[src/rtl/mc_lsu_if.sv]
// Memory bus bundle for the multicycle load/store unit.
// Request/grant/rvalid bus: master drives req/we/addr/be/wdata,
// slave returns gnt, rvalid and rdata.
interface mc_lsu_if #(
    parameter int XLEN = 32
);
    localparam int NB = XLEN / 8;

    logic            req;
    logic            we;
    logic [XLEN-1:0] addr;
    logic [NB-1:0]   be;
    logic [XLEN-1:0] wdata;
    logic            gnt;
    logic            rvalid;
    logic [XLEN-1:0] rdata;

    modport master (
        output req, we, addr, be, wdata,
        input  gnt, rvalid, rdata
    );

    modport slave (
        input  req, we, addr, be, wdata,
        output gnt, rvalid, rdata
    );
endinterface

[src/rtl/mc_lsu.sv]
// Multicycle load/store unit: splits boundary-crossing accesses
// into two aligned beats on a req/gnt/rvalid bus, one beat in flight.
// Ports: clk_i, rst_i (sync, active high), start_i/we_i/funct3_i/
// addr_i/wdata_i request; busy_o/done_o/err_o/rdata_o status; mem bus.
module mc_lsu #(
    parameter int XLEN        = 32,
    parameter bit MISALIGN_EN = 1'b1
) (
    input  logic            clk_i,
    input  logic            rst_i,
    input  logic            start_i,
    input  logic            we_i,
    input  logic [2:0]      funct3_i,
    input  logic [XLEN-1:0] addr_i,
    input  logic [XLEN-1:0] wdata_i,
    output logic            busy_o,
    output logic            done_o,
    output logic            err_o,
    output logic [XLEN-1:0] rdata_o,
    mc_lsu_if.master        mem
);
    localparam int NB   = XLEN / 8;
    localparam int LB   = $clog2(NB);
    localparam bit IS32 = (XLEN == 32);
    localparam logic [2*NB-1:0] ONE2 = 1;

    typedef enum logic [2:0] {
        S_IDLE, S_REQ0, S_WAIT0, S_REQ1, S_WAIT1, S_FIN
    } state_t;

    state_t          r_state;
    state_t          w_next;
    logic            r_we;
    logic [2:0]      r_f3;
    logic [XLEN-1:0] r_addr;
    logic [XLEN-1:0] r_wdata;
    logic [XLEN-1:0] r_beat0;
    logic [XLEN-1:0] r_rdata;
    logic            r_err;

    // Access spills into the next beat when its last byte passes NB.
    function automatic logic f_cross(input logic [LB-1:0] off,
                                     input logic [1:0] sz2);
        return (5'(off) + (5'd1 << sz2)) > 5'(NB);
    endfunction

    logic w_ill;
    logic w_bad;
    assign w_ill = (IS32 && funct3_i[1:0] == 2'b11)
                 || (!we_i && funct3_i == 3'b111)
                 || (!we_i && IS32 && funct3_i == 3'b110);
    assign w_bad = w_ill
                 || (!MISALIGN_EN && f_cross(addr_i[LB-1:0], funct3_i[1:0]));

    logic [LB-1:0]      w_off;
    logic [3:0]         w_sz;
    logic               w_cross;
    logic [XLEN-1:0]    w_a0;
    logic [XLEN-1:0]    w_a1;
    logic [2*NB-1:0]    w_be2;
    logic [2*XLEN-1:0]  w_wd2;

    assign w_off   = r_addr[LB-1:0];
    assign w_sz    = 4'd1 << r_f3[1:0];
    assign w_cross = f_cross(w_off, r_f3[1:0]);
    assign w_a0    = {r_addr[XLEN-1:LB], {LB{1'b0}}};
    assign w_a1    = w_a0 + XLEN'(NB);
    assign w_be2   = ((ONE2 << w_sz) - ONE2) << w_off;
    assign w_wd2   = {{XLEN{1'b0}}, r_wdata} << {w_off, 3'b000};

    // Final beat is taken straight off the bus so the extended result
    // can be registered in the same cycle as the last rvalid.
    logic [XLEN-1:0]        w_b0;
    logic [XLEN-1:0]        w_lo;
    logic [6:0]             w_k;
    logic [XLEN-1:0]        w_shl;
    logic signed [XLEN-1:0] w_sra;
    logic [XLEN-1:0]        w_ext;
    logic                   w_last;

    assign w_b0   = (r_state == S_WAIT0) ? mem.rdata : r_beat0;
    assign w_lo   = XLEN'({mem.rdata, w_b0} >> {w_off, 3'b000});
    assign w_k    = 7'(XLEN) - {w_sz, 3'b000};
    assign w_shl  = w_lo << w_k;
    assign w_sra  = $signed(w_shl) >>> w_k;
    assign w_ext  = r_f3[2] ? (w_shl >> w_k) : w_sra;
    assign w_last = mem.rvalid && !r_we
                  && ((r_state == S_WAIT0 && !w_cross)
                  || r_state == S_WAIT1);

    always_comb begin
        w_next    = r_state;
        mem.req   = 1'b0;
        mem.we    = 1'b0;
        mem.addr  = '0;
        mem.be    = '0;
        mem.wdata = '0;
        unique case (r_state)
            S_IDLE: begin
                if (start_i && !w_bad)
                    w_next = S_REQ0;
            end
            S_REQ0: begin
                mem.req   = 1'b1;
                mem.we    = r_we;
                mem.addr  = w_a0;
                mem.be    = w_be2[NB-1:0];
                mem.wdata = w_wd2[XLEN-1:0];
                if (mem.gnt) begin
                    if (!r_we)
                        w_next = S_WAIT0;
                    else if (w_cross)
                        w_next = S_REQ1;
                    else
                        w_next = S_FIN;
                end
            end
            S_WAIT0: begin
                if (mem.rvalid)
                    w_next = w_cross ? S_REQ1 : S_FIN;
            end
            S_REQ1: begin
                mem.req   = 1'b1;
                mem.we    = r_we;
                mem.addr  = w_a1;
                mem.be    = w_be2[2*NB-1:NB];
                mem.wdata = w_wd2[2*XLEN-1:XLEN];
                if (mem.gnt)
                    w_next = r_we ? S_FIN : S_WAIT1;
            end
            S_WAIT1: begin
                if (mem.rvalid)
                    w_next = S_FIN;
            end
            S_FIN:   w_next = S_IDLE;
            default: w_next = S_IDLE;
        endcase
    end

    always_ff @(posedge clk_i) begin
        if (rst_i) begin
            r_state <= S_IDLE;
            r_we    <= 1'b0;
            r_f3    <= '0;
            r_addr  <= '0;
            r_wdata <= '0;
            r_beat0 <= '0;
            r_rdata <= '0;
            r_err   <= 1'b0;
        end else begin
            r_state <= w_next;
            r_err   <= (r_state == S_IDLE) && start_i && w_bad;
            if (r_state == S_IDLE && start_i) begin
                r_we    <= we_i;
                r_f3    <= funct3_i;
                r_addr  <= addr_i;
                r_wdata <= wdata_i;
            end
            if (r_state == S_WAIT0 && mem.rvalid)
                r_beat0 <= mem.rdata;
            if (w_last)
                r_rdata <= w_ext;
        end
    end

    assign busy_o  = (r_state != S_IDLE);
    assign done_o  = (r_state == S_FIN);
    assign err_o   = r_err;
    assign rdata_o = r_rdata;
endmodule

[src/flat_wrapper.sv]
// flat-port wrapper written by rule: the top's interface ports become plain ports
module mc_lsu_flat 
#(
    parameter int XLEN        = 32,
    parameter bit MISALIGN_EN = 1'b1
)
  (clk_i, rst_i, start_i, we_i, funct3_i, addr_i, wdata_i, busy_o, done_o, err_o, rdata_o, mem_req, mem_we, mem_addr, mem_be, mem_wdata, mem_gnt, mem_rvalid, mem_rdata);
  mc_lsu_if #(.XLEN(XLEN)) mem_i ();
  input  logic clk_i;
  input  logic rst_i;
  input  logic start_i;
  input  logic we_i;
  input  logic [2:0] funct3_i;
  input  logic [XLEN-1:0] addr_i;
  input  logic [XLEN-1:0] wdata_i;
  output logic busy_o;
  output logic done_o;
  output logic err_o;
  output logic [XLEN-1:0] rdata_o;
  output wire logic [$bits(mem_i.req)-1:0] mem_req;
  output wire logic [$bits(mem_i.we)-1:0] mem_we;
  output wire logic [$bits(mem_i.addr)-1:0] mem_addr;
  output wire logic [$bits(mem_i.be)-1:0] mem_be;
  output wire logic [$bits(mem_i.wdata)-1:0] mem_wdata;
  input wire logic [$bits(mem_i.gnt)-1:0] mem_gnt;
  input wire logic [$bits(mem_i.rvalid)-1:0] mem_rvalid;
  input wire logic [$bits(mem_i.rdata)-1:0] mem_rdata;
  assign mem_req = mem_i.req;
  assign mem_we = mem_i.we;
  assign mem_addr = mem_i.addr;
  assign mem_be = mem_i.be;
  assign mem_wdata = mem_i.wdata;
  assign mem_i.gnt = mem_gnt;
  assign mem_i.rvalid = mem_rvalid;
  assign mem_i.rdata = mem_rdata;
  mc_lsu #(.XLEN(XLEN), .MISALIGN_EN(MISALIGN_EN)) u_core (.clk_i(clk_i), .rst_i(rst_i), .start_i(start_i), .we_i(we_i), .funct3_i(funct3_i), .addr_i(addr_i), .wdata_i(wdata_i), .busy_o(busy_o), .done_o(done_o), .err_o(err_o), .rdata_o(rdata_o), .mem(mem_i));
endmodule
[config.mk]
export PLATFORM = asap7
export DESIGN_NAME = mc_lsu_flat
export DESIGN_NICKNAME = d
export VERILOG_FILES = /design/src/rtl/mc_lsu_if.sv /design/src/rtl/mc_lsu.sv /design/src/flat_wrapper.sv
export SDC_FILE = /design/constraint.sdc
export NUM_CORES = 1
export LEC_CHECK = 0
export BUFFER_PORTS_ARGS = -buffer_cell BUFx4_ASAP7_75t_R
export CORE_MARGIN = 1
export CORE_UTILIZATION = 30
export CORNER = BC
export CTS_CLUSTER_DIAMETER = 40
export DETAILED_ROUTE_END_ITERATION = 8
export PLACE_DENSITY = 0.63
export SETUP_SLACK_MARGIN = 5.0
export SYNTH_ARGS = -nofsm -noshare
export SYNTH_HDL_FRONTEND = slang
export SYNTH_SLANG_ARGS = --single-unit
[constraint.sdc]
# times in ps, capacitances in fF
create_clock -name clk_i -period 250 [get_ports clk_i]
set_input_delay 12.5 -clock clk_i [delete_from_list [all_inputs] [get_ports clk_i]]
set_output_delay 12.5 -clock clk_i [all_outputs]
set_load 2 [all_outputs]
[asap7_excerpts/config.mk]
# Some lines of asap7/config.mk
# A value set with ?= is a default, which the design's own settings replace.
export DONT_USE_CELLS          = *x1p*_ASAP7* *xp*_ASAP7*
export DONT_USE_CELLS          += SDF* ICG*
export IO_PLACER_H             ?= M4
export IO_PLACER_V             ?= M5
export PLACE_DENSITY ?= 0.60
export MIN_ROUTING_LAYER       ?= M2
export MIN_CLK_ROUTING_LAYER   ?= M4
export MAX_ROUTING_LAYER       ?= M7
[asap7_excerpts/tech.lef]
# Some lines of asap7/lef/asap7_tech_1x_201209.lef
LAYER M1
  TYPE ROUTING ;
  DIRECTION VERTICAL ;
  PITCH 0.036 ;
  WIDTH 0.018 ;
END M1
LAYER M2
  TYPE ROUTING ;
  DIRECTION HORIZONTAL ;
  WIDTH 0.018 ;
  PITCH 0.045 0.036 ;
END M2
LAYER M3
  TYPE ROUTING ;
  DIRECTION VERTICAL ;
  PITCH 0.036 ;
  WIDTH 0.018 ;
END M3
LAYER M4
  TYPE ROUTING ;
  DIRECTION HORIZONTAL ;
  PITCH 0.048 ;
  WIDTH 0.024 ;
END M4
LAYER M5
  TYPE ROUTING ;
  DIRECTION VERTICAL ;
  PITCH 0.048 ;
  WIDTH 0.024 ;
END M5
LAYER M6
  TYPE ROUTING ;
  DIRECTION HORIZONTAL ;
  PITCH 0.064 ;
  WIDTH 0.032 ;
END M6
LAYER M7
  TYPE ROUTING ;
  DIRECTION VERTICAL ;
  PITCH 0.064 ;
  WIDTH 0.032 ;
  TYPE ROUTING ;
  DIRECTION VERTICAL ;
END M7
# Some lines of asap7/lef/asap7sc7p5t_28_R_1x_220121a.lef
SITE asap7sc7p5t
  CLASS CORE ;
  SIZE 0.054 BY 0.270 ;
END asap7sc7p5t
[asap7_excerpts/setRC.tcl]
# Some lines of asap7/setRC.tcl
# Resistance in kohm and capacitance in fF, per um of wire. Final timing uses extracted values instead.
set_layer_rc -layer M2 -resistance 4.62311E-02 -capacitance 1.84542E-01
set_layer_rc -layer M3 -resistance 3.63251E-02 -capacitance 1.53955E-01
set_layer_rc -layer M4 -resistance 2.03083E-02 -capacitance 1.89434E-01
set_layer_rc -layer M5 -resistance 1.93005E-02 -capacitance 1.71593E-01
set_layer_rc -layer M6 -resistance 1.18619E-02 -capacitance 1.76146E-01
set_layer_rc -layer M7 -resistance 1.25311E-02 -capacitance 1.47030E-01
set_wire_rc -signal -resistance 3.23151E-02 -capacitance 1.73323E-01
set_wire_rc -clock -resistance 5.13971E-02 -capacitance 1.44549E-01
[asap7_excerpts/cells.lib]
/* Excerpt of the cell library that the flow read, with its values unchanged. Cells: for some kinds
   of gate, the type with the most instances after synthesis of the first run. Some cells of the
   worst setup path after synthesis of the first run are included. Delay tables are given for some
   arcs of that path. Units and nominal conditions, the same in each file, are given once.
   Everything else is left out. */
/* asap7/lib/NLDM/asap7sc7p5t_AO_RVT_FF_nldm_211120.lib.gz */
library (asap7sc7p5t_AO_RVT_FF_nldm_211120) {
  delay_model : table_lookup;
  capacitive_load_unit (1,ff);
  leakage_power_unit : "1pW";
  time_unit : "1ps";
  voltage_unit : "1V";
  nom_temperature : 0;
  nom_voltage : 0.77;
  operating_conditions (PVT_0P77V_0C) {
    process : 1;
    temperature : 0;
    voltage : 0.77;
  }
  cell (AO21x1_ASAP7_75t_R) {
    area : 0.08748;
    leakage_power () {
      value : 82.0151;
    }
    pin (Y) {
      direction : output;
      function : "(A1 * A2) + (B)";
      max_capacitance : 46.08;
    }
    pin (A1) {
      direction : input;
      capacitance : 0.620008;
    }
    pin (A2) {
      direction : input;
      capacitance : 0.634173;
    }
    pin (B) {
      direction : input;
      capacitance : 0.634463;
    }
  }
}
/* asap7/lib/NLDM/asap7sc7p5t_INVBUF_RVT_FF_nldm_220122.lib.gz */
library (asap7sc7p5t_INVBUF_RVT_FF_nldm_211120) {
  cell (BUFx2_ASAP7_75t_R) {
    area : 0.0729;
    leakage_power () {
      value : 86.9786;
    }
    pin (Y) {
      direction : output;
      function : "A";
      max_capacitance : 92.16;
    }
    pin (A) {
      direction : input;
      capacitance : 0.577042;
    }
  }
}
/* asap7/lib/NLDM/asap7sc7p5t_OA_RVT_FF_nldm_211120.lib.gz */
library (asap7sc7p5t_OA_RVT_FF_nldm_211120) {
  cell (OA211x2_ASAP7_75t_R) {
    area : 0.11664;
    leakage_power () {
      value : 109.87;
    }
    pin (Y) {
      direction : output;
      function : "(A1 * B * C) + (A2 * B * C)";
      max_capacitance : 92.16;
    }
    pin (A1) {
      direction : input;
      capacitance : 0.541166;
    }
    pin (A2) {
      direction : input;
      capacitance : 0.570419;
    }
    pin (B) {
      direction : input;
      capacitance : 0.437017;
    }
    pin (C) {
      direction : input;
      capacitance : 0.447261;
    }
  }
}
/* asap7/lib/NLDM/asap7sc7p5t_SIMPLE_RVT_FF_nldm_211120.lib.gz */
library (asap7sc7p5t_SIMPLE_RVT_FF_nldm_250407) {
  lu_table_template (delay_template_7x7) {
    variable_1 : input_net_transition;
    variable_2 : total_output_net_capacitance;
  }
  cell (NAND2x1_ASAP7_75t_R) {
    area : 0.08748;
    cell_leakage_power : 73.0228;
    leakage_power () {
      value : 73.0228;
    }
    pin (Y) {
      direction : output;
      function : "(!A) + (!B)";
      max_capacitance : 46.08;
    }
    pin (A) {
      direction : input;
      capacitance : 1.07898;
    }
    pin (B) {
      direction : input;
      capacitance : 1.08055;
    }
  }
  cell (OR4x2_ASAP7_75t_R) {
    area : 0.11664;
    pin (Y) {
      direction : output;
      function : "(A) + (B) + (C) + (D)";
      max_capacitance : 92.16;
      timing () {
        related_pin : "B";
        timing_sense : positive_unate;
        timing_type : combinational;
        cell_fall (delay_template_7x7) {
          index_1 ("5, 10, 20, 40, 80, 160, 320");
          index_2 ("1.44, 2.88, 5.76, 11.52, 23.04, 46.08, 92.16");
          values ( \
            "29.8717, 33.1507, 38.3997, 46.9631, 61.7912, 89.2768, 142.968", \
            "30.8259, 34.1029, 39.3493, 47.9398, 62.7563, 90.2492, 143.932", \
            "32.9434, 36.2135, 41.4584, 50.0531, 64.878, 92.3593, 146.064", \
            "37.3771, 40.6596, 45.8911, 54.5205, 69.3496, 96.8391, 150.498", \
            "44.4799, 47.8801, 53.2879, 62.0729, 77.0979, 104.695, 158.35", \
            "56.2807, 59.8286, 65.4319, 74.3739, 89.5481, 117.317, 171.186", \
            "75.3103, 79.1121, 85.0391, 94.3249, 109.75, 137.565, 191.492" \
          );
        }
      }
    }
    pin (A) {
      direction : input;
      capacitance : 0.656953;
    }
    pin (B) {
      direction : input;
      capacitance : 0.61397;
    }
    pin (C) {
      direction : input;
      capacitance : 0.611683;
    }
    pin (D) {
      direction : input;
      capacitance : 0.629715;
    }
  }
}
/* asap7/lib/NLDM/asap7sc7p5t_SEQ_RVT_FF_nldm_220123.lib */
library (asap7sc7p5t_SEQ_RVT_FF_nldm_220123) {
  lu_table_template (delay_template_7x7) {
    variable_1 : input_net_transition;
    variable_2 : total_output_net_capacitance;
  }
  cell (DFFHQNx1_ASAP7_75t_R) {
    area : 0.2916;
    leakage_power () {
      value : 150.698;
    }
    pin (QN) {
      direction : output;
      function : "IQN";
      max_capacitance : 46.08;
      timing () {
        related_pin : "CLK";
        timing_sense : non_unate;
        timing_type : rising_edge;
        cell_fall (delay_template_7x7) {
          index_1 ("5, 10, 20, 40, 80, 160, 320");
          index_2 ("0.72, 1.44, 2.88, 5.76, 11.52, 23.04, 46.08");
          values ( \
            "32.221, 35.789, 41.5655, 50.4255, 65.2031, 92.4605, 145.878", \
            "33.746, 37.3171, 43.095, 51.954, 66.7169, 93.9906, 147.409", \
            "36.461, 40.0331, 45.8049, 54.6668, 69.46, 96.7046, 150.123", \
            "40.3932, 43.9543, 49.7248, 58.5865, 73.3693, 100.627, 154.045", \
            "45.564, 49.1282, 54.8955, 63.7651, 78.5317, 105.809, 159.231", \
            "52.3004, 55.8437, 61.6145, 70.4879, 85.2735, 112.537, 165.966", \
            "60.604, 64.1543, 69.9242, 78.7897, 93.5819, 120.861, 174.31" \
          );
        }
      }
    }
    pin (CLK) {
      direction : input;
      capacitance : 0.52201;
    }
    pin (D) {
      direction : input;
      capacitance : 0.62135;
    }
    ff (IQN,IQNN) {
      clocked_on : "CLK";
      next_state : "!D";
    }
  }
}
; Use of the excerpt's cells after synthesis of the first run
[synth_cells_by_type]
columns = cell_type, n, area_um2
row1 = OA211x2, 155, 18.079
row2 = AO21x1, 145, 12.685
row3 = DFFHQNx1, 136, 39.658
row4 = NAND2x1, 136, 11.897
row5 = BUFx2, 105, 7.654
row6 = OR4x2, 2, 0.233
row7 = types not in the excerpt (32), 441, 40.605
row8 = all cells, 1120, 130.812

; Slew, load and delay along the worst setup path after synthesis of the first run
; No wires, ideal clock.
[synth_path_start]
path_type = register -> output
launch_clock_arrival_ps = 0.0
[synth_arcs]
columns = cell_type, arc, edges, input_transition_ps, output_load_fF, arc_delay_ps, out_arrival_ps
row1 = DFFHQNx1, CLK->QN, rise->fall, 0.0, 4.34, 44.5, 44.5
row2 = OR5x2, B->Y, fall->fall, 31.6, 4.13, 46.5, 91.0
row3 = OR4x2, B->Y, fall->fall, 21.4, 4.65, 39.7, 130.8
row4 = OR4x2, B->Y, fall->fall, 20.6, 4.10, 38.6, 169.3
row5 = OR4x1, D->Y, fall->fall, 19.1, 1.68, 31.3, 200.6
row6 = NAND2x1, B->Y, fall->rise, 15.3, 0.65, 8.7, 209.4
row7 = AND3x2, C->Y, rise->rise, 13.2, 2.00, 23.1, 232.5
[synth_path_end]
arrival_ps = 232.5
required_time_ps = 237.5
slack_ps = 5.0

==> results.py, run 1 <==
metrics = {
    "power": {
        "power_leakage_nw": 137.9,
        "p_int_mw": 3.793,
        "power_switching_share_pct": 36.86,
        "pwr-share-seq_pct": 24.4,
        "ir_drop_v": 0.01031,
        "p_clk_share_pct": 16.3,
        "power.density_nw_per_um2": 31370,
        "power.switching_mw": 2.215,
        "power.share.combinational_pct": 59.2,
    },
    "sta": {
        "rsz0062_at_grt": "yes",
        "fmax_mhz": 3179,
        "slew_headroom_pct": 64.74,
        "setup_viol": 45,
        "fin_tns_setup_ps": -937.7,
        "worst_hold_slack_ps": 2.813,
        "drv_slew": 0,
        "period_minus_slack_ps": 314.6,
        "finClkSkew_ps": 3.936,
        "hold_violations": 0,
        "tightestPinTransition_ps": 112.8,
        "setup_ws_ps": -64.60,
        "fin_crit_sh_pct": 125.8,
    },
    "logic_synthesis": {
        "ys_async_sr_fraction_pct": 0,
        "avgSynthCellArea_um2": 0.1168,
        "yosys.cell_count.top_type": "OA211x2",
        "synth_ff_type": "DFFHQNx1",
        "syn-cell-area_um2": 130.8,
        "ys_warn_count": 1,
        "synth.area.top_cells": "DFFHQNx1 30%, OA211x2 14%, AO21x1 9.7%, NAND2x1 9.1%, BUFx2 5.9%",
        "yosysTopAreaCell": "DFFHQNx1",
        "yosys_register_bits": 136,
        "yosys-top-cells-count": "155 x OA211x2, 145 x AO21x1, 136 x DFFHQNx1, 136 x NAND2x1, 105 x BUFx2",
        "ys_seq_area_share_pct": 30.32,
        "syn-instance-count": 1120,
        "synth_cell_types": 38,
        "synth_top_area_share_pct": 30.32,
    },
    "drt": {
        "viasPerCell": 7.326,
        "drt_iter0_markers": 336,
        "vias": 13270,
        "ant_nets": 0,
        "drtPass1Iterations": 4,
        "wl_m4_um": 535,
        "m2_length_um": 1531,
        "routed_wl_um": 4392,
        "drc": 0,
        "wl_m3_um": 2201,
        "wl_per_cell_um": 2.425,
    },
    "floorplanning": {
        "io_pins": 210,
        "fp-row-count": 77,
        "start_util_pct": 30.19,
        "die_w_um": 22.88,
        "core_area_um2": 433.3,
        "die_area_um2": 523.5,
        "die_y_um": 22.88,
    },
    "critical_path": {
        "crit_arrival_ps": 302,
        "critPathKind": "reg2out",
        "cp-end-kind": "output port",
        "critPathLaunchType": "register",
        "worstPathRequired_ps": 238,
        "crit_fanout": 7,
    },
    "worst_hold_path": {
        "hold_path.class": "in2reg",
    },
    "clocking": {
        "cts_root_buf": "BUFx4",
        "cts_max_level": 4,
        "clk_latency_ps": 65,
        "clock-sinks": 136,
        "cts_tree": "built",
        "clockBufferDepth": 2,
        "numCtsBuffers": 17,
        "clk_pin_slew_worst_paths_ps": 12,
    },
    "final_layout": {
        "fin_nets": 1749,
        "syn2layout_area_growth_pct": 46.41,
        "layoutNonFillerInstCount": 1811,
        "layout-drive-gt1-share_pct": 57.45,
        "fillers": 2152,
        "final_util_pct": 44.20,
        "diodes": 0,
    },
    "global_route": {
        "grt_util_all_layers_pct": 9.870,
        "overflow": 0,
        "grt_pass1_vias": 12420,
        "grt_start_max_net_pins": 64,
        "grt_pass1_wl_um": 6606,
    },
    "placed_design": {
        "dp.cells": 1434,
        "dp_hpwl_um": 2774,
        "place.gp.congestion": 0.5674,
        "io_buffer_count": 207,
        "dpl_worst_slack_ps": 0.8817,
    },
    "run": {
        "maxCapViolCount": 0,
    },
    "outcome": {
        "violations": "negative setup slack",
        "status": "finished, violations left",
    },
}
==> final timing paths <==
| kind | slack [ps] | end | cells past startpoint | start |
|---|---|---|---|---|
| min reg2reg | 43 | u_core.rdata_o[30] | 1 | u_core.rdata_o[30] |
| max | -65 | mem_addr[25] | 8 | u_core.r_addr[4] |
| max reg2reg | 6 | u_core.rdata_o[20] | 11 | u_core.r_addr[0] |
| min | 3 | u_core.r_beat0[9] | 4 | mem_rdata[9] |
==> through the flow <==
step	power, mW	cell area [µm²]
after CTS	5.941	189.7
final	6.008	191.5
after floorplan	3.828	130.9
after global routing	6.193	191.5
after global placement	4.459	154.9
after detailed placement	4.466	154.9
==> cells in the final DEF, fill, tap and decap left out, types with 4 or more instances in the layout <==
| cell | n |
|---|---|
| AND4x1 | 8 |
| DFFHQNx1 | 134 |
| BUFx4 | 159 |
| OAI21x1 | 15 |
| OAI22x1 | 8 |
| BUFx2 | 304 |
| NAND2x1 | 126 |
| BUFx4f | 47 |
| AOI221x1 | 17 |
| BUFx10 | 17 |
| INVx2 | 5 |
| AND2x2 | 42 |
| INVx3 | 7 |
| BUFx3 | 61 |
| AND3x1 | 41 |
| BUFx24 | 4 |
| AO32x1 | 34 |
| NAND2x2 | 10 |
| OR3x1 | 32 |
| INVx1 | 99 |
| BUFx6f | 37 |
| OR4x1 | 26 |
| OR2x2 | 25 |
| OA211x2 | 155 |
| OA21x2 | 43 |
| OR5x1 | 4 |
| BUFx12f | 8 |
| AOI211x1 | 4 |
| AO21x1 | 145 |
| AND2x4 | 4 |
==> final cells by class <==
type	instances	area, µm²	share of cell area, %
multi-input combinational	767	79.43	41.47
timing repair buffer	614	57.10	29.81
sequential	136	39.69	20.72
clock buffer	25	5.380	2.809
inverter	106	4.811	2.512
tap	154	4.491	2.345
clock inverter	7	0.5395	0.2817
tie	2	0.08748	0.04568
==> power by group through the flow <==
stage / Sequential, mW / Clock (mW) / Combinational [mW]
floorplan: 1.47 / 0 / 2.35
global placement: 1.49 / 0 / 2.97
detailed placement: 1.49 / 0 / 2.97
CTS: 1.46 / 0.990 / 3.49
global route: 1.48 / 1.02 / 3.69
finish: 1.47 / 0.981 / 3.56
==> worst max-delay path, cell delays in order, from the launching register on <==
cell	delay [ps]
DFFHQNx1	38
OR5x2	41
OR4x2	40
OR4x2	40
BUFx3	17
OR2x2	17
NAND2x1	8
AND3x1	21
BUFx4f	14
==> flip-flops by register name, summed over array words and instances, names as in the netlist <==
name and count:
u_core.r_addr 32, u_core.r_beat0 32, u_core.r_we 1, u_core.err_o 1
u_core.r_f3 3, u_core.r_state 3, u_core.r_wdata 32, u_core.rdata_o 32
==> logic make-up after synthesis <==
family,synth area share [%]
and+or+nand+nor,22.90
AOI/OAI and AO/OA,36.45
buffers and inverters,9.931
DFF,30.32
other,0.03344
xor gates and xnor gates,0.3678
==> per-layer routing <==
| layer | vias to the layer above | share of wire [%] | global-route usage, % |
|---|---|---|---|
| M1 | 5078 | - | - |
| M3 | 991 | 50 | 20.76 |
| M5 | 2 | 2.8 | 2.389 |
| M6 | 0 | 0 | 0 |
| M2 | 7066 | 35 | 21.12 |
| M4 | 131 | 12 | 3.616 |
| M7 | - | 0 | 0 |
==> repair_timing <==
item,CTS,global route
hold buffers,300,4
hold endpoints to repair,120,4
cloned,8,3
setup buffers,24,8
gates resized for setup,129,25
pin swaps,42,22
endpoints found under the setup margin,66,111
Note: power is estimated with default switching activity, not from simulation.
==> inputs of run 2 (changes only) <==
--- a/config.mk
+++ b/config.mk
@@ -6,13 +6,14 @@
 export NUM_CORES = 1
 export LEC_CHECK = 0
 export BUFFER_PORTS_ARGS = -buffer_cell BUFx4_ASAP7_75t_R
-export CORE_MARGIN = 1
+export CORE_MARGIN = 3
 export CORE_UTILIZATION = 30
 export CORNER = BC
 export CTS_CLUSTER_DIAMETER = 40
 export DETAILED_ROUTE_END_ITERATION = 8
 export PLACE_DENSITY = 0.63
 export SETUP_SLACK_MARGIN = 5.0
+export SLEW_MARGIN = 25
 export SYNTH_ARGS = -nofsm -noshare
 export SYNTH_HDL_FRONTEND = slang
 export SYNTH_SLANG_ARGS = --single-unit
==> run 2 against run 1 <==
The flow still finishes with violations (negative setup slack); maximum frequency rose by 0.96%; combinational power fell by 2%; via count fell by 0.41%; first-iteration DRC count fell by 12%; worst setup slack improved by 3.0 ps; clock power rose by 8%; sequential cell count did not move; critical path type unchanged; largest power group unchanged.
==> results.py, run 2 (synthesis results as in run 1) <==
metrics = {
    "power": {
        "pwr-share-seq_pct": 24.3,
        "power.share.combinational_pct": 58.0,
        "power_leakage_nw": 136.4,
        "power.density_nw_per_um2": 31550,
        "ir_drop_v": 0.01060,
        "p_clk_share_pct": 17.7,
        "power.switching_mw": 2.229,
        "p_int_mw": 3.782,
        "power_switching_share_pct": 37.09,
    },
    "floorplanning": {
        "fp-row-count": 76,
        "die_y_um": 26.88,
        "die_w_um": 26.88,
        "core_area_um2": 427.7,
        "io_pins": 210,
        "start_util_pct": 30.58,
        "die_area_um2": 722.6,
    },
    "drt": {
        "wl_m4_um": 663,
        "viasPerCell": 7.268,
        "vias": 13210,
        "drtPass1Iterations": 4,
        "routed_wl_um": 4729,
        "wl_per_cell_um": 2.601,
        "wl_m3_um": 2294,
        "m2_length_um": 1541,
        "drt_iter0_markers": 296,
        "drc": 0,
        "ant_nets": 0,
    },
    "sta": {
        "drv_slew": 0,
        "rsz0062_at_grt": "yes",
        "tightestPinTransition_ps": 99.45,
        "slew_headroom_pct": 68.92,
        "finClkSkew_ps": 8.969,
        "fin_crit_sh_pct": 124.6,
        "fin_tns_setup_ps": -2389,
        "setup_viol": 76,
        "period_minus_slack_ps": 311.6,
        "setup_ws_ps": -61.62,
        "fmax_mhz": 3209,
        "hold_violations": 0,
    },
    "critical_path": {
        "cp_top_family": "simple AND/OR/NAND/NOR gates",
        "critPathLaunchType": "register",
        "cpPeakStageDelay_ps": 42,
        "cp-end-kind": "output port",
        "crit_arrival_ps": 299,
        "cp_num_cells": 8,
        "ff2ff_path_depth": 7,
        "path_cells": "OR5x2 > OR4x2 > OR4x2 > BUFx3 > OR2x2 > NAND2x1 > AND3x1 > BUFx4f",
        "critPathKind": "reg2out",
        "slowest_stage": "OR5x2",
        "crit_fanout": 5,
        "path_buf_inv": 2,
        "cpMostUsedCell": "OR4x2",
        "worstPathRequired_ps": 238,
    },
    "final_layout": {
        "layout_common_cells": "309 x BUFx2, 181 x BUFx4, 155 x OA211x2",
        "final_util_pct": 44.55,
        "final_common_cell": "BUFx2",
        "syn2layout_area_growth_pct": 45.66,
        "fin_nets": 1758,
        "layout-drive-gt1-share_pct": 57.56,
        "diodes": 0,
        "layoutNonFillerInstCount": 1818,
    },
    "placed_design": {
        "dp.cells": 1438,
        "io_buffer_count": 207,
        "dp_hpwl_um": 3287,
        "place.gp.congestion": 0.5679,
    },
    "global_route": {
        "overflow": 0,
        "grt_util_all_layers_pct": 7.540,
        "grt_pass1_wl_um": 6883,
        "grt_pass1_vias": 12250,
        "grt_start_max_net_pins": 50,
    },
    "outcome": {
        "status": "finished, violations left",
        "violations": "negative setup slack",
    },
    "clocking": {
        "cts_root_buf": "BUFx4",
        "numCtsBuffers": 17,
        "clk_latency_ps": 69,
        "clk_pin_slew_worst_paths_ps": 13,
        "clock-sinks": 136,
        "cts_max_level": 4,
        "clockBufferDepth": 2,
        "cts_tree": "built",
    },
    "run": {
        "maxCapViolCount": 0,
    },
    "worst_hold_path": {
        "holdPathStages": 4,
        "hold_path.class": "in2reg",
    },
}
==> run 2: metrics by stage <==
step                      power (mW)  worst slack, ps  instance area [µm²]  hold WS (ps)
after CTS                      5.932           -61.18                187.8        -26.55
final                          6.011           -61.62                190.5         3.573
after global routing           6.191           -70.32                190.5        0.3456
after floorplan                3.828            5.024                130.9         15.26
after detailed placement       4.490           -12.68                155.1         35.02
after global placement         4.480           -12.00                155.1         35.02
==> run 2: final timing paths <==
kind         slack, ps                 end                from
min                  4  u_core.r_beat0[22]       mem_rdata[22]
max reg2reg        -11  u_core.rdata_o[12]    u_core.r_addr[0]
max                -62        mem_addr[25]   u_core.r_state[1]
min reg2reg         43  u_core.rdata_o[29]  u_core.rdata_o[29]
==> run 2: worst min-delay path, stage by stage <==
cell,delay (ps)
BUFx2,10
BUFx4,19
BUFx2,14
OA211x2,21
==> run 2: power by group through the flow <==
stage | Clock, mW | Combinational [mW] | Sequential, mW
floorplan | 0 | 2.35 | 1.47
global placement | 0 | 2.99 | 1.49
detailed placement | 0 | 3.00 | 1.49
CTS | 1.07 | 3.41 | 1.46
global route | 1.10 | 3.62 | 1.48
finish | 1.06 | 3.49 | 1.46
==> run 2: area by class of cell <==
class	count	area, µm²
fillers	2137	237.2
multi-input cells	766	78.92
repair buffers	624	56.24
flip-flops and latches	136	39.69
clock buffers	23	5.584
inverters	106	4.797
well taps	152	4.432
clock inverters	9	0.8019
tie cells	2	0.08748
==> run 2: routing by layer <==
layer / track usage (%) / share of wire [%] / vias to the layer above
M2: 14.40 / 33 / 7045
M7: 0 / 0 / -
M6: 0 / 0 / 0
M1: - / - / 5095
M5: 2.687 / 4.8 / 0
M3: 15.25 / 49 / 914
M4: 4.407 / 14 / 160
==> run 2: repair_timing <==
item | in CTS | in global routing
setup buffers | 20 | 14
endpoints found under the hold margin | 120 | 7
gates resized for setup | 62 | 33
hold buffers | 300 | 8
cloned | 5 | 1
pin swaps | 20 | 30
setup endpoints to repair | 97 | 125
==> inputs of run 3 (changes only) <==
--- a/config.mk
+++ b/config.mk
@@ -7,11 +7,11 @@
 export LEC_CHECK = 0
 export BUFFER_PORTS_ARGS = -buffer_cell BUFx4_ASAP7_75t_R
 export CORE_MARGIN = 3
-export CORE_UTILIZATION = 30
+export CORE_UTILIZATION = 51
 export CORNER = BC
 export CTS_CLUSTER_DIAMETER = 40
 export DETAILED_ROUTE_END_ITERATION = 8
-export PLACE_DENSITY = 0.63
+export PLACE_DENSITY = 0.9
 export SETUP_SLACK_MARGIN = 5.0
 export SLEW_MARGIN = 25
 export SYNTH_ARGS = -nofsm -noshare
==> run 3 against run 2 <==
The run still ends with negative setup slack unresolved; largest cell class unchanged; non-clock buffer count fell by 39; critical endpoint is now mem_addr[31]; total power rose by 0.81%; via count rose by 8.8%; utilization rose by 30 points; final area fell by 1.5%.
==> results.py, run 3 (synthesis results as in run 1) <==
metrics = {
    "floorplanning": {
        "core_area_um2": 250.3,
        "die_y_um": 22.02,
        "die_area_um2": 484.7,
        "fp-row-count": 58,
        "start_util_pct": 52.26,
        "die_w_um": 22.02,
        "io_pins": 210,
    },
    "clocking": {
        "cts_max_level": 4,
        "clk_latency_ps": 64,
        "clk_pin_slew_worst_paths_ps": 13,
        "clockBufferDepth": 2,
        "clock-sinks": 136,
        "numCtsBuffers": 17,
        "cts_tree": "built",
        "cts_root_buf": "BUFx4",
    },
    "global_route": {
        "overflow": 0,
        "grt_pass1_wl_um": 7125,
        "grt_util_all_layers_pct": 11.52,
        "grt_start_max_net_pins": 61,
        "grt_pass1_vias": 12640,
    },
    "placed_design": {
        "io_buffer_count": 207,
        "dpl_worst_slack_ps": -10.35,
        "dp_hpwl_um": 2954,
        "place.gp.congestion": 0.5768,
    },
    "final_layout": {
        "fin_nets": 1719,
        "diodes": 0,
        "syn2layout_area_growth_pct": 43.49,
        "final_common_cell": "BUFx2",
        "layout-drive-gt1-share_pct": 56.73,
        "layout_common_cells": "292 x BUFx2, 155 x OA211x2, 150 x BUFx4",
        "fillers": 878,
    },
    "sta": {
        "fin_crit_sh_pct": 128.5,
        "worst_hold_slack_ps": 1.305,
        "tightestPinTransition_ps": 112.2,
        "rsz0062_at_grt": "yes",
        "fmax_mhz": 3113,
        "period_minus_slack_ps": 321.2,
        "setup_ws_ps": -71.22,
        "hold_violations": 0,
        "finClkSkew_ps": 6.056,
        "drv_slew": 0,
        "slew_headroom_pct": 64.92,
        "setup_viol": 59,
    },
    "critical_path": {
        "cp_top_family": "simple AND/OR/NAND/NOR gates",
        "cpMostUsedCell": "OR5x1",
        "cpPeakStageDelay_ps": 45,
        "path_buf_inv": 2,
        "cp-end-kind": "output port",
        "critPathLaunchType": "register",
        "worstPathRequired_ps": 238,
        "crit_fanout": 6,
        "path_cells": "OR5x1 > OR4x2 > BUFx3 > OR5x1 > OR3x1 > AND3x1 > BUFx4f",
        "slowest_stage": "OR5x1",
        "critPathKind": "reg2out",
        "crit_arrival_ps": 309,
    },
    "drt": {
        "drtPass1Iterations": 6,
        "wl_per_cell_um": 3.044,
        "m2_length_um": 1352,
        "wl_m4_um": 956,
        "routed_wl_um": 5305,
        "drt_iter0_markers": 522,
        "drc": 0,
        "ant_nets": 0,
        "viasPerCell": 8.251,
        "vias": 14380,
        "wl_m3_um": 2648,
    },
    "outcome": {
        "status": "finished, violations left",
        "violations": "negative setup slack",
    },
    "power": {
        "total_power_mw": 6.060,
        "ir_drop_v": 0.01240,
        "power_leakage_nw": 134.5,
        "power.density_nw_per_um2": 32280,
    },
    "worst_hold_path": {
        "hold_path.class": "in2reg",
    },
    "run": {
        "maxCapViolCount": 0,
    },
}
run 3: cell count changes in the layout (fill, tap and decap cells not counted), sizes merged:
cell,before,now
CKINVDC,0,1
BUF,647,610
INV,115,112
run 3: worst paths after layout:
kind	slack (ps)	cells after the start	end	start
worst min register to register	43	1	u_core.rdata_o[24]	u_core.rdata_o[24]
worst max register to register	4	11	u_core.rdata_o[20]	u_core.r_addr[0]
worst min-delay path	1	4	u_core.r_beat0[27]	mem_rdata[27]
worst max-delay path	-71	7	mem_addr[31]	u_core.r_addr[7]
run 3: what timing repair did:
action / 4_1_cts / 5_1_grt
pin swaps: 20 / 39
endpoints found under the setup margin: 96 / 121
endpoints found under the hold margin: 120 / 18
hold buffers: 271 / 18
gates cloned: 0 / 2
resized for setup: 37 / 106
setup buffers: 10 / 15
run 3: final cells by class:
type	instances	area [µm²]	share of cell area (%)
Clock inverter	7	0.9477	0.5049
Sequential cell	136	39.69	21.14
Timing Repair Buffer	585	53.70	28.61
Multi-Input combinational cell	766	79.42	42.31
Tie cell	2	0.08748	0.04661
Tap cell	116	3.383	1.802
Clock buffer	25	5.613	2.991
Inverter	106	4.870	2.594
run 3: worst reg2reg max path, stage by stage (launching register included):
cell and delay [ps]:
DFFHQNx2 50, BUFx6f 19, BUFx6f 14, INVx8 7
BUFx3 20, BUFx6f 23, BUFx3 27, OR2x2 16
AO21x1 15, AO21x1 16, NAND2x1 10, AOI221x1 13
run 3: where the power goes:
| group | leakage [nW] | switching [mW] | internal [mW] |
|---|---|---|---|
| clock | 6.04 | 0.400 | 0.659 |
| combinational | 106 | 1.71 | 1.80 |
| sequential | 22.2 | 0.237 | 1.26 |
| total | 134 | 2.35 | 3.71 |
run 3: per-stage QoR:
stage,util [%],instances,area [µm²],TNS (ps)
detailed placement,61.31,1395,153.5,-186.8
floorplan,-,1121,130.9,0
finish,74.99,1743,187.7,-1744
global placement,61.31,1395,153.5,-103.8
global route,74.99,1743,187.7,-1853
CTS,72.48,1708,181.4,-1970
run 3: per-layer routing:
metal,track usage [%],part of all wire (%),vias up
M7,0.1398,0.17,-
M6,0.01242,0.11,4
M5,4.002,6.3,10
M4,6.617,18,298
M3,24.31,50,1688
M2,20.99,25,7365
M1,-,-,5016
